## src/rtl/truth_table_sequencer.sv

```systemverilog
// Sweeps {A,B,C,D} through every code, captures F per code into a truth table and compares it with a latched expected table.
// Each vector takes SETTLE_CYCLES+1 cycles; a start is ignored while busy, and an abort returns to IDLE with no done pulse.
module truth_table_sequencer #(
  parameter int N_IN          = 4,
  parameter int SETTLE_CYCLES = 1
) (
  input  logic                 clk,
  input  logic                 rst_n,
  input  logic                 start,
  input  logic                 abort,
  input  logic [2**N_IN-1:0]   expected,
  output logic [N_IN-1:0]      vec,
  input  logic                 f_in,
  output logic                 busy,
  output logic                 done,
  output logic [2**N_IN-1:0]   truth,
  output logic                 match,
  output logic [N_IN:0]        mismatch_cnt,
  output logic [N_IN-1:0]      first_fail,
  output logic                 fail_valid
);

  localparam int TT_W = 2**N_IN;
  localparam logic [N_IN-1:0] LAST_VEC = '1;
  // SETTLE occupies exactly SETTLE_CYCLES cycles, so the counter is loaded one short
  // and SETTLE is skipped entirely when no settle time is asked for.
  localparam logic [3:0] CNT_LOAD = (SETTLE_CYCLES > 0) ? 4'(SETTLE_CYCLES - 1) : 4'd0;
  localparam bit HAS_SETTLE = (SETTLE_CYCLES > 0);

  typedef enum logic [1:0] {IDLE, SETTLE, CAPTURE, DONE} state_t;

  state_t            state, state_nx;
  logic [TT_W-1:0]   expected_q;
  logic [3:0]        settle_cnt;
  logic              miss;
  logic [N_IN:0]     cnt_inc;

  assign miss    = (f_in != expected_q[vec]);
  assign cnt_inc = mismatch_cnt + {{N_IN{1'b0}}, miss};

  always_ff @(posedge clk or negedge rst_n) begin
    if (!rst_n) state <= IDLE;
    else        state <= state_nx;
  end

  always_comb begin
    state_nx = state;
    case (state)
      IDLE: begin
        if (start && !abort) state_nx = HAS_SETTLE ? SETTLE : CAPTURE;
      end
      SETTLE: begin
        if (abort)                 state_nx = IDLE;
        else if (settle_cnt == '0) state_nx = CAPTURE;
      end
      CAPTURE: begin
        if (abort)                 state_nx = IDLE;
        else if (vec == LAST_VEC)  state_nx = DONE;
        else                       state_nx = HAS_SETTLE ? SETTLE : CAPTURE;
      end
      DONE:    state_nx = IDLE;
      default: state_nx = IDLE;
    endcase
  end

  always_ff @(posedge clk or negedge rst_n) begin
    if (!rst_n) begin
      expected_q   <= '0;
      settle_cnt   <= '0;
      vec          <= '0;
      busy         <= 1'b0;
      done         <= 1'b0;
      truth        <= '0;
      match        <= 1'b0;
      mismatch_cnt <= '0;
      first_fail   <= '0;
      fail_valid   <= 1'b0;
    end else begin
      done <= 1'b0;
      case (state)
        IDLE: begin
          if (start && !abort) begin
            expected_q   <= expected;
            vec          <= '0;
            truth        <= '0;
            mismatch_cnt <= '0;
            fail_valid   <= 1'b0;
            first_fail   <= '0;
            match        <= 1'b0;
            settle_cnt   <= CNT_LOAD;
            busy         <= 1'b1;
          end
        end
        SETTLE: begin
          if (abort) begin
            busy <= 1'b0;
            vec  <= '0;
          end else if (settle_cnt != '0) begin
            settle_cnt <= settle_cnt - 4'd1;
          end
        end
        CAPTURE: begin
          if (abort) begin
            busy <= 1'b0;
            vec  <= '0;
          end else begin
            truth[vec]   <= f_in;
            mismatch_cnt <= cnt_inc;
            if (miss && !fail_valid) begin
              first_fail <= vec;
              fail_valid <= 1'b1;
            end
            if (vec == LAST_VEC) begin
              // Registered so match is valid in the same cycle as the done pulse.
              done  <= 1'b1;
              busy  <= 1'b0;
              match <= (cnt_inc == '0);
            end else begin
              vec        <= vec + 1'b1;
              settle_cnt <= CNT_LOAD;
            end
          end
        end
        default: ;
      endcase
    end
  end

endmodule
```

## config.mk

```make
export PLATFORM = asap7
export DESIGN_NAME = truth_table_sequencer
export DESIGN_NICKNAME = d
export VERILOG_FILES = /design/src/rtl/truth_table_sequencer.sv
export SDC_FILE = /design/constraint.sdc
export NUM_CORES = 1
export LEC_CHECK = 0
export CORE_MARGIN = 1
export CORE_UTILIZATION = 45
export CORNER = BC
export DETAILED_ROUTE_END_ITERATION = 8
export DONT_BUFFER_PORTS = 1
export PLACE_DENSITY_LB_ADDON = 0.05
export SETUP_SLACK_MARGIN = 10.0
export SYNTH_ARGS = -nofsm -noshare
export SYNTH_HDL_FRONTEND = slang
export SYNTH_SLANG_ARGS = --single-unit
```

## constraint.sdc

```tcl
# times in ps, capacitances in fF
create_clock -name clk -period 450 [get_ports clk]
set_input_delay 67.5 -clock clk [delete_from_list [all_inputs] [get_ports clk]]
set_output_delay 67.5 -clock clk [all_outputs]
set_load 2 [all_outputs]
```

==> results of run 1 <==
per-layer routing:
metal	share of wire [%]	track usage, %	vias to the layer above
M1	-	-	1146
M2	42	17.3	1672
M3	46	13.4	130
M4	8.4	3.01	37
M5	3.6	1.82	0
M6	0	0	0
M7	0	0	-
cell families (layout without fill, tap and decap cells):
| kind of cell | after synthesis | count (layout) | synth area share (%) |
|---|---|---|---|
| AOI/OAI and AO/OA | 114 | 114 | 25.9 |
| xor gates and xnor gates | 1 | 1 | 0.357 |
| buffers and inverters | 66 | 58 | 8.18 |
| DFF | 55 | 55 | 46.4 |
| other | 1 | 55 | 0.0973 |
| and+or+nand+nor | 95 | 95 | 19.1 |
sequential cells by signal, indices dropped and copies added, names as in the netlist:
name,flops
match,1
fail_valid,1
settle_cnt,4
state,2
first_fail,4
mismatch_cnt,5
truth,16
busy,1
expected_q,16
done,1
vec,4
Yosys cell counts (all sizes together):
cell | n | area [sq um]
OA22 | 1 | 0.146
AOI211 | 1 | 0.175
AND2 | 15 | 1.31
NAND2 | 23 | 2.01
AO22 | 3 | 0.394
BUF | 16 | 1.43
AOI22 | 1 | 0.146
OR5 | 2 | 0.233
NOR2 | 22 | 1.98
INV | 50 | 2.25
AND4 | 8 | 0.816
OA21 | 4 | 0.408
OR3 | 7 | 0.627
DFFASRHQN | 55 | 20.8
AOI21 | 13 | 1.52
OAI21 | 8 | 0.933
OR4 | 1 | 0.102
TIEHI | 1 | 0.0437
OR2 | 7 | 0.612
XNOR2 | 1 | 0.160
OA211 | 9 | 1.05
AO32 | 1 | 0.117
OAI22 | 3 | 0.437
AND3 | 10 | 0.889
OA33 | 2 | 0.292
AO21 | 68 | 6.01
final timing paths:
kind,endpoint,cells after the start,slack [ps],from
setup / recovery,mismatch_cnt[4]$_DFFE_PN0P_,6,165,vec[0]$_DFFE_PN0P_
hold / removal,state[1]$_DFFE_PN0P_,0,5,rst_n
setup reg to reg,mismatch_cnt[4]$_DFFE_PN0P_,6,165,vec[0]$_DFFE_PN0P_
hold reg to reg,settle_cnt[3]$_DFFE_PN0P_,1,37,settle_cnt[3]$_DFFE_PN0P_
max in group asynchronous,expected_q[9]$_DFFE_PN0P_,1,408,rst_n
min in group clk,state[0]$_DFFE_PN0P_,1,14,abort
area by class of cell:
class	instances	area, sq um	area share (%)
Sequential cell	55	20.8	42.9
Multi-Input combinational cell	210	20.4	42.0
Tie cell	55	2.41	4.95
Inverter	50	2.25	4.62
Tap cell	72	2.10	4.32
Clock buffer	6	0.437	0.901
Timing Repair Buffer	2	0.146	0.300
power groups by stage:
stage / Clock, mW / Combinational, mW / Sequential, mW
6_report: 0.0725 / 0.161 / 0.199
5_1_grt: 0.0773 / 0.169 / 0.201
4_1_cts: 0.0743 / 0.160 / 0.199
3_5_place_dp: 0 / 0.159 / 0.203
3_3_place_gp: 0 / 0.158 / 0.203
2_1_floorplan: 0 / 0.157 / 0.196
metrics by stage:
stage          setup slack, ps  instance area (sq um)
3_3_place_gp               174                   48.0
2_1_floorplan              216                   47.3
3_5_place_dp               170                   48.0
4_1_cts                    164                   48.4
6_report                   165                   48.6
5_1_grt                    156                   48.6
critical path, stage by stage, from the launching register on:
cell and delay, ps:
DFFASRHQNx1 99, OA211x2 45, OA33x2 32, AND3x2 20, NOR2x1 31, AND4x1 28, AO21x2 13
==> results.json, run 1 <==
{
  "io_pins": 54,
  "vias_per_cell": 6.63,
  "combinationalPowerShare_pct": 37.3,
  "syn_inst": 332,
  "p_int_mw": 0.262,
  "fmax_mhz": 3500,
  "max_cap_viol_count": 0,
  "yosysWarnings": 1,
  "mostFrequentLayoutCell": "AO21x1",
  "drv_slew": 0,
  "netSwitchingFraction_pct": 39.4,
  "avgRoutedWirePerCell_um": 1.92,
  "most-common-layout-cells": "AO21x1, DFFASRHQNx1, TIEHIx1",
  "clock_skew_ps": 4.95,
  "worst_pin_slew_ps": 137,
  "p_switching_mw": 0.171,
  "utilization_pct": 50.3,
  "syn_avg_cell_area_sq_um": 0.135,
  "critPathArrivalTime_ps": 316,
  "cp-start-kind": "flip-flop",
  "root_buffer": "BUFx2",
  "clk_pin_slew_ps": 33,
  "required_ps": 480,
  "p_total_mw": 0.432,
  "die_y_um": 12.0,
  "fin_crit_sh_pct": 63.4,
  "post_cts_resized": 0,
  "setup_viol": 0,
  "clock_path_buffers": 2,
  "powerDensity_nw_per_um2": 8910,
  "nFillCells": 571,
  "cts.sinks": 55,
  "tns_ps": 0,
  "hold_slack_ps": 4.65,
  "end_kind": "flip-flop",
  "first_pass_iters": 3,
  "ant_nets": 0,
  "vias": 2985,
  "instances_no_fill": 450,
  "place_inst": 442,
  "grt_pass1_wl_um": 1380,
  "globalplace.congestion": 0.538,
  "p_leak_nw": 21.7,
  "wl_um": 865,
  "rsz0062_at_grt": "no",
  "numCtsBuffers": 5,
  "track_usage_pct": 7.22,
  "htreeDepth": 2,
  "synth_cell_types": 34,
  "p_seq_share_pct": 46.0,
  "power_frac_clock_pct": 16.8,
  "core-area_sq_um": 96.6,
  "hp-class": "in2async",
  "cts_tree": "built",
  "insertion_delay_ps": 43,
  "route.detailed.drc": 0,
  "crit_type": "reg2reg",
  "synth_area_sq_um": 44.9,
  "finalHoldViolCount": 0,
  "die-area_sq_um": 144,
  "outcome": "completed",
  "cts_setup_buffers": 0,
  "cp_max_fo": 23,
  "seq_area_frac_synth_pct": 46.4,
  "route.m3.wl_um": 399,
  "nets": 400,
  "start_util_pct": 46.5,
  "slew_headroom_pct": 57.3,
  "cts_hold_buf": 0,
  "grt_overflow": 0,
  "dr_wl_m4_um": 73,
  "rows": 36,
  "peakVddDrop_uv": 2260,
  "fin_crit_ps": 285,
  "io_buffers": 0,
  "area_growth_pct": 8.05,
  "antennaDiodeCount": 0,
  "drt_iter0_drc": 74,
  "dp_hpwl_um": 634,
  "synth-seq-cells": 55,
  "drive_above_1_share_pct": 15.1,
  "grt_max_degree": 56,
  "grt_pass1_vias": 2725,
  "chipWidth_um": 12.0,
  "drt-m2-wl_um": 360
}
(Power assumes the default switching activity.)
==> run 2, diff against run 1 <==
==> constraint.sdc (replaced) <==
# times in ps, capacitances in fF
create_clock -name clk -period 300 [get_ports clk]
set_input_delay 45 -clock clk [delete_from_list [all_inputs] [get_ports clk]]
set_output_delay 45 -clock clk [all_outputs]
set_load 2 [all_outputs]
==> results.json, run 2 (synthesis gave the netlist of run 1 again) <==
{
  "outcome": "completed",
  "io_pins": 54,
  "crit_path_max_incr_delay_ps": 68,
  "numCtsBuffers": 5,
  "first_pass_iters": 3,
  "fin_crit_sh_pct": 85.7,
  "fin_crit_ps": 257,
  "core-area_sq_um": 96.6,
  "drt_iter0_drc": 94,
  "grt_pass1_wl_um": 1430,
  "critPathArrivalTime_ps": 290,
  "slew_headroom_pct": 35.6,
  "hp-class": "in2reg",
  "cts_setup_buffers": 0,
  "peakVddDrop_uv": 4280,
  "htreeDepth": 2,
  "rows": 36,
  "cp_max_fo": 11,
  "cts_tree": "built",
  "mostFrequentLayoutCell": "AO21x1",
  "powerDensity_nw_per_um2": 13800,
  "drv_slew": 0,
  "clock_path_buffers": 2,
  "crit_family": "simple AND/OR/NAND/NOR gates",
  "vias_per_cell": 6.66,
  "finalHoldViolCount": 0,
  "track_usage_pct": 7.50,
  "root_buffer": "BUFx2",
  "antennaDiodeCount": 0,
  "vias": 3145,
  "seq_area_sq_um": 20.8,
  "cp-startpoint": "vec[2]$_DFFE_PN0P_",
  "cp-start-kind": "flip-flop",
  "clock_skew_ps": 5.46,
  "r2r_slack_ps": 43,
  "area_growth_pct": 12.1,
  "worst-path-buf-inv": 1,
  "grt_pass1_vias": 2924,
  "end_kind": "flip-flop",
  "drive_above_1_share_pct": 19.8,
  "p_total_mw": 0.696,
  "grt_overflow": 0,
  "die-area_sq_um": 144,
  "nFillCells": 534,
  "required_ps": 333,
  "rsz0062_at_grt": "no",
  "io_buffers": 0,
  "hold_slack_ps": 5.00,
  "chipWidth_um": 12.0,
  "tns_ps": 0,
  "wl_um": 889,
  "hp-start": "abort",
  "grt_max_degree": 56,
  "crit_type": "reg2reg",
  "cts_hold_buf": 18,
  "start_util_pct": 46.5,
  "crit_path_cell_trace": "INVx3 > OA211x2 > OA33x2 > AND3x2 > NOR2x1 > AND4x1 > AO21x2",
  "post_cts_resized": 0,
  "route.detailed.drc": 0,
  "max_cap_viol_count": 0,
  "worst_pin_slew_ps": 206,
  "p_leak_nw": 23.0,
  "fmax_mhz": 3890,
  "cp_slowest_cell": "DFFASRHQNx1",
  "most-common-layout-cells": "AO21x1, DFFASRHQNx1, TIEHIx1",
  "insertion_delay_ps": 45,
  "multi_input_area_sq_um": 20.4,
  "fin_area_sq_um": 50.4,
  "clk_pin_slew_ps": 39,
  "r2r-start": "vec[2]$_DFFE_PN0P_",
  "dp_hpwl_um": 649,
  "setup_viol": 0,
  "reg.largest.list": "expected_q (16), truth (16), mismatch_cnt (5)",
  "ant_nets": 0,
  "die_y_um": 12.0,
  "avgRoutedWirePerCell_um": 1.88,
  "placed_area_sq_um": 48.2,
  "cts.sinks": 55,
  "nets": 420,
  "globalplace.congestion": 0.559
}
-- run 2: cell type report --
| class | instances | area share [%] |
|---|---|---|
| clock buffers | 6 | 1.19 |
| repair buffers | 22 | 3.27 |
| tie cells | 55 | 4.77 |
| well taps | 72 | 4.17 |
| inverters | 50 | 4.46 |
| multi-input cells | 210 | 40.4 |
| clock inverters | 2 | 0.347 |
| flip-flops and latches | 55 | 41.4 |
-- run 2: final timing paths --
| kind | to | cells past startpoint |
|---|---|---|
| setup / recovery | mismatch_cnt[4]$_DFFE_PN0P_ | 7 |
| hold / removal | settle_cnt[3]$_DFFE_PN0P_ | 2 |
| setup reg to reg | mismatch_cnt[4]$_DFFE_PN0P_ | 7 |
| hold reg to reg | settle_cnt[3]$_DFFE_PN0P_ | 1 |
| max in group asynchronous | truth[2]$_DFFE_PN0P_ | 1 |
| min in group asynchronous | settle_cnt[2]$_DFFE_PN0P_ | 1 |
-- run 2: routing by layer --
metal	global-route usage [%]	wire length [um]
M6	0	0
M5	1.82	29
M3	15.0	429
M2	17.3	363
M4	2.47	68
M7	0	0
-- run 2: where the power goes --
group / total (mW) / internal [mW] / leakage, nW / switching, mW
combinational: 0.256 / 0.120 / 16.7 / 0.135
sequential: 0.296 / 0.250 / 5.80 / 0.0459
clock: 0.145 / 0.0513 / 0.576 / 0.0937
-- run 2: stage by stage --
stage               instances  setup slack (ps)  util, %
CTS                       471              42.6     52.1
global placement          445              52.8     49.9
floorplan                 386              65.8        -
detailed placement        445              49.1     49.9
global route              472              34.6     52.2
finish                    472              43.0     52.2
==> run 3, diff against run 2 <==
--- a/config.mk
+++ b/config.mk
@@ -8,6 +8,7 @@
 export CORE_MARGIN = 1
 export CORE_UTILIZATION = 45
 export CORNER = BC
+export CTS_BUF_LIST = BUFx16f_ASAP7_75t_R
 export DETAILED_ROUTE_END_ITERATION = 8
 export DONT_BUFFER_PORTS = 1
 export PLACE_DENSITY_LB_ADDON = 0.05
==> results.json, run 3 (synthesis gave the netlist of run 1 again) <==
{
  "vias_per_cell": 6.78,
  "avgRoutedWirePerCell_um": 1.95,
  "grt_max_degree": 56,
  "reg.largest.list": "expected_q (16), truth (16), mismatch_cnt (5)",
  "worst-path-buf-inv": 1,
  "wl_um": 885,
  "cp_max_fo": 11,
  "cts_tree": "built",
  "cp-start-kind": "flip-flop",
  "nets": 402,
  "cts.sinks": 55,
  "core-area_sq_um": 96.6,
  "hp-class": "in2reg",
  "drive_above_1_share_pct": 16.0,
  "fin_crit_sh_pct": 85.3,
  "crit_path_cell_trace": "INVx3 > OA211x2 > OA33x2 > AND3x2 > NOR2x1 > AND4x1 > AO21x2",
  "p_seq_share_pct": 36.6,
  "netSwitchingFraction_pct": 35.4,
  "end_kind": "flip-flop",
  "dp_hpwl_um": 649,
  "fin_crit_ps": 256,
  "drt-m2-wl_um": 355,
  "crit_family": "simple AND/OR/NAND/NOR gates",
  "nFillCells": 524,
  "die-area_sq_um": 144,
  "antennaDiodeCount": 0,
  "p_leak_nw": 23.5,
  "globalplace.congestion": 0.559,
  "area_growth_pct": 11.6,
  "ant_nets": 0,
  "numCtsBuffers": 5,
  "htreeDepth": 2,
  "worst_pin_slew_ps": 180,
  "combinationalPowerShare_pct": 30.8,
  "io_pins": 54,
  "route.m3.wl_um": 425,
  "cts_setup_buffers": 0,
  "max_cap_viol_count": 0,
  "seq_area_sq_um": 20.8,
  "fmax_mhz": 3910,
  "outcome": "completed",
  "rows": 36,
  "drt_iter0_drc": 102,
  "track_usage_pct": 7.49,
  "grt_overflow": 0,
  "clock_skew_ps": 3.65,
  "p_int_mw": 0.526,
  "crit_path_max_incr_delay_ps": 63,
  "p_total_mw": 0.814,
  "chipWidth_um": 12.0,
  "dr_wl_m4_um": 72,
  "die_y_um": 12.0,
  "grt_pass1_wl_um": 1420,
  "insertion_delay_ps": 34,
  "power_frac_clock_pct": 32.7,
  "rsz0062_at_grt": "no",
  "clk_pin_slew_ps": 12,
  "finalHoldViolCount": 0,
  "tns_ps": 0,
  "slew_headroom_pct": 43.7,
  "powerDensity_nw_per_um2": 16200,
  "setup_viol": 0,
  "vias": 3079,
  "crit_type": "reg2reg",
  "peakVddDrop_uv": 4300,
  "cp_slowest_cell": "DFFASRHQNx1",
  "drv_slew": 0,
  "most-common-layout-cells": "AO21x1, DFFASRHQNx1, TIEHIx1",
  "p_switching_mw": 0.288,
  "first_pass_iters": 3,
  "required_ps": 318,
  "multi_input_area_sq_um": 20.4,
  "mostFrequentLayoutCell": "AO21x1",
  "start_util_pct": 46.5,
  "io_buffers": 0,
  "route.detailed.drc": 0,
  "clock_path_buffers": 2,
  "root_buffer": "BUFx16f",
  "post_cts_resized": 0,
  "top_layer_used": "M5",
  "critPathArrivalTime_ps": 274,
  "grt_pass1_vias": 2844
}
-- run 3: area by class of cell --
type	count	area share [%]
clock buffers	5	3.20
inverters	50	4.48
clock inverters	3	0.465
tie cells	55	4.80
flip-flops and latches	55	41.6
repair buffers	4	0.669
well taps	72	4.19
multi-input cells	210	40.6
-- run 3: repair_timing --
item                                    4_1_cts  5_1_grt
hold endpoints to repair                     55        0
endpoints found under the setup margin        0        0
hold buffers                                  1        0
-- run 3: through the flow --
| stage | worst slack [ps] | cells | area, sq um | hold WS, ps | util [%] |
|---|---|---|---|---|---|
| 6_report | 44.2 | 454 | 50.1 | 3.74 | 51.9 |
| 4_1_cts | 45.9 | 454 | 50.1 | 3.58 | 51.9 |
| 3_5_place_dp | 49.1 | 445 | 48.2 | 29.3 | 49.9 |
| 5_1_grt | 37.1 | 454 | 50.1 | 2.98 | 51.9 |
| 3_3_place_gp | 52.8 | 445 | 48.2 | 29.2 | 49.9 |
| 2_1_floorplan | 65.8 | 386 | 47.3 | 28.1 | - |
-- run 3: worst paths after layout --
kind                                           startpoint                     endpoint  slack [ps]  depth (start not counted)
worst max-delay path                   vec[2]$_DFFE_PN0P_  mismatch_cnt[4]$_DFFE_PN0P_          44                          7
worst min-delay path                                abort         state[0]$_DFFE_PN0P_           4                          1
min in group asynchronous                           rst_n    settle_cnt[2]$_DFFE_PN0P_          47                          1
worst min register to register  settle_cnt[3]$_DFFE_PN0P_    settle_cnt[3]$_DFFE_PN0P_          37                          1
max in group asynchronous                           rst_n           vec[1]$_DFFE_PN0P_         216                          1
worst max register to register         vec[2]$_DFFE_PN0P_  mismatch_cnt[4]$_DFFE_PN0P_          44                          7
-- run 3: routing by layer --
metal	vias up	track usage, %
M1	1152	-
M2	1727	17.1
M3	165	14.6
M4	35	2.69
M5	0	2.36
M6	0	0
M7	-	0
-- run 3: power groups by stage --
stage / registers, mW / clock network, mW / logic (mW)
floorplan: 0.295 / 0 / 0.236
global placement: 0.302 / 0 / 0.243
detailed placement: 0.302 / 0 / 0.245
CTS: 0.298 / 0.270 / 0.251
global route: 0.301 / 0.277 / 0.262
finish: 0.298 / 0.266 / 0.250
-- run 3: worst register-to-register path, delay by kind of cell, from the launching register on --
kind / cells / stage delay [ps]
flops: 1 / 63
simple gates: 3 / 81
compound gates: 3 / 77
buf+inv: 1 / 20
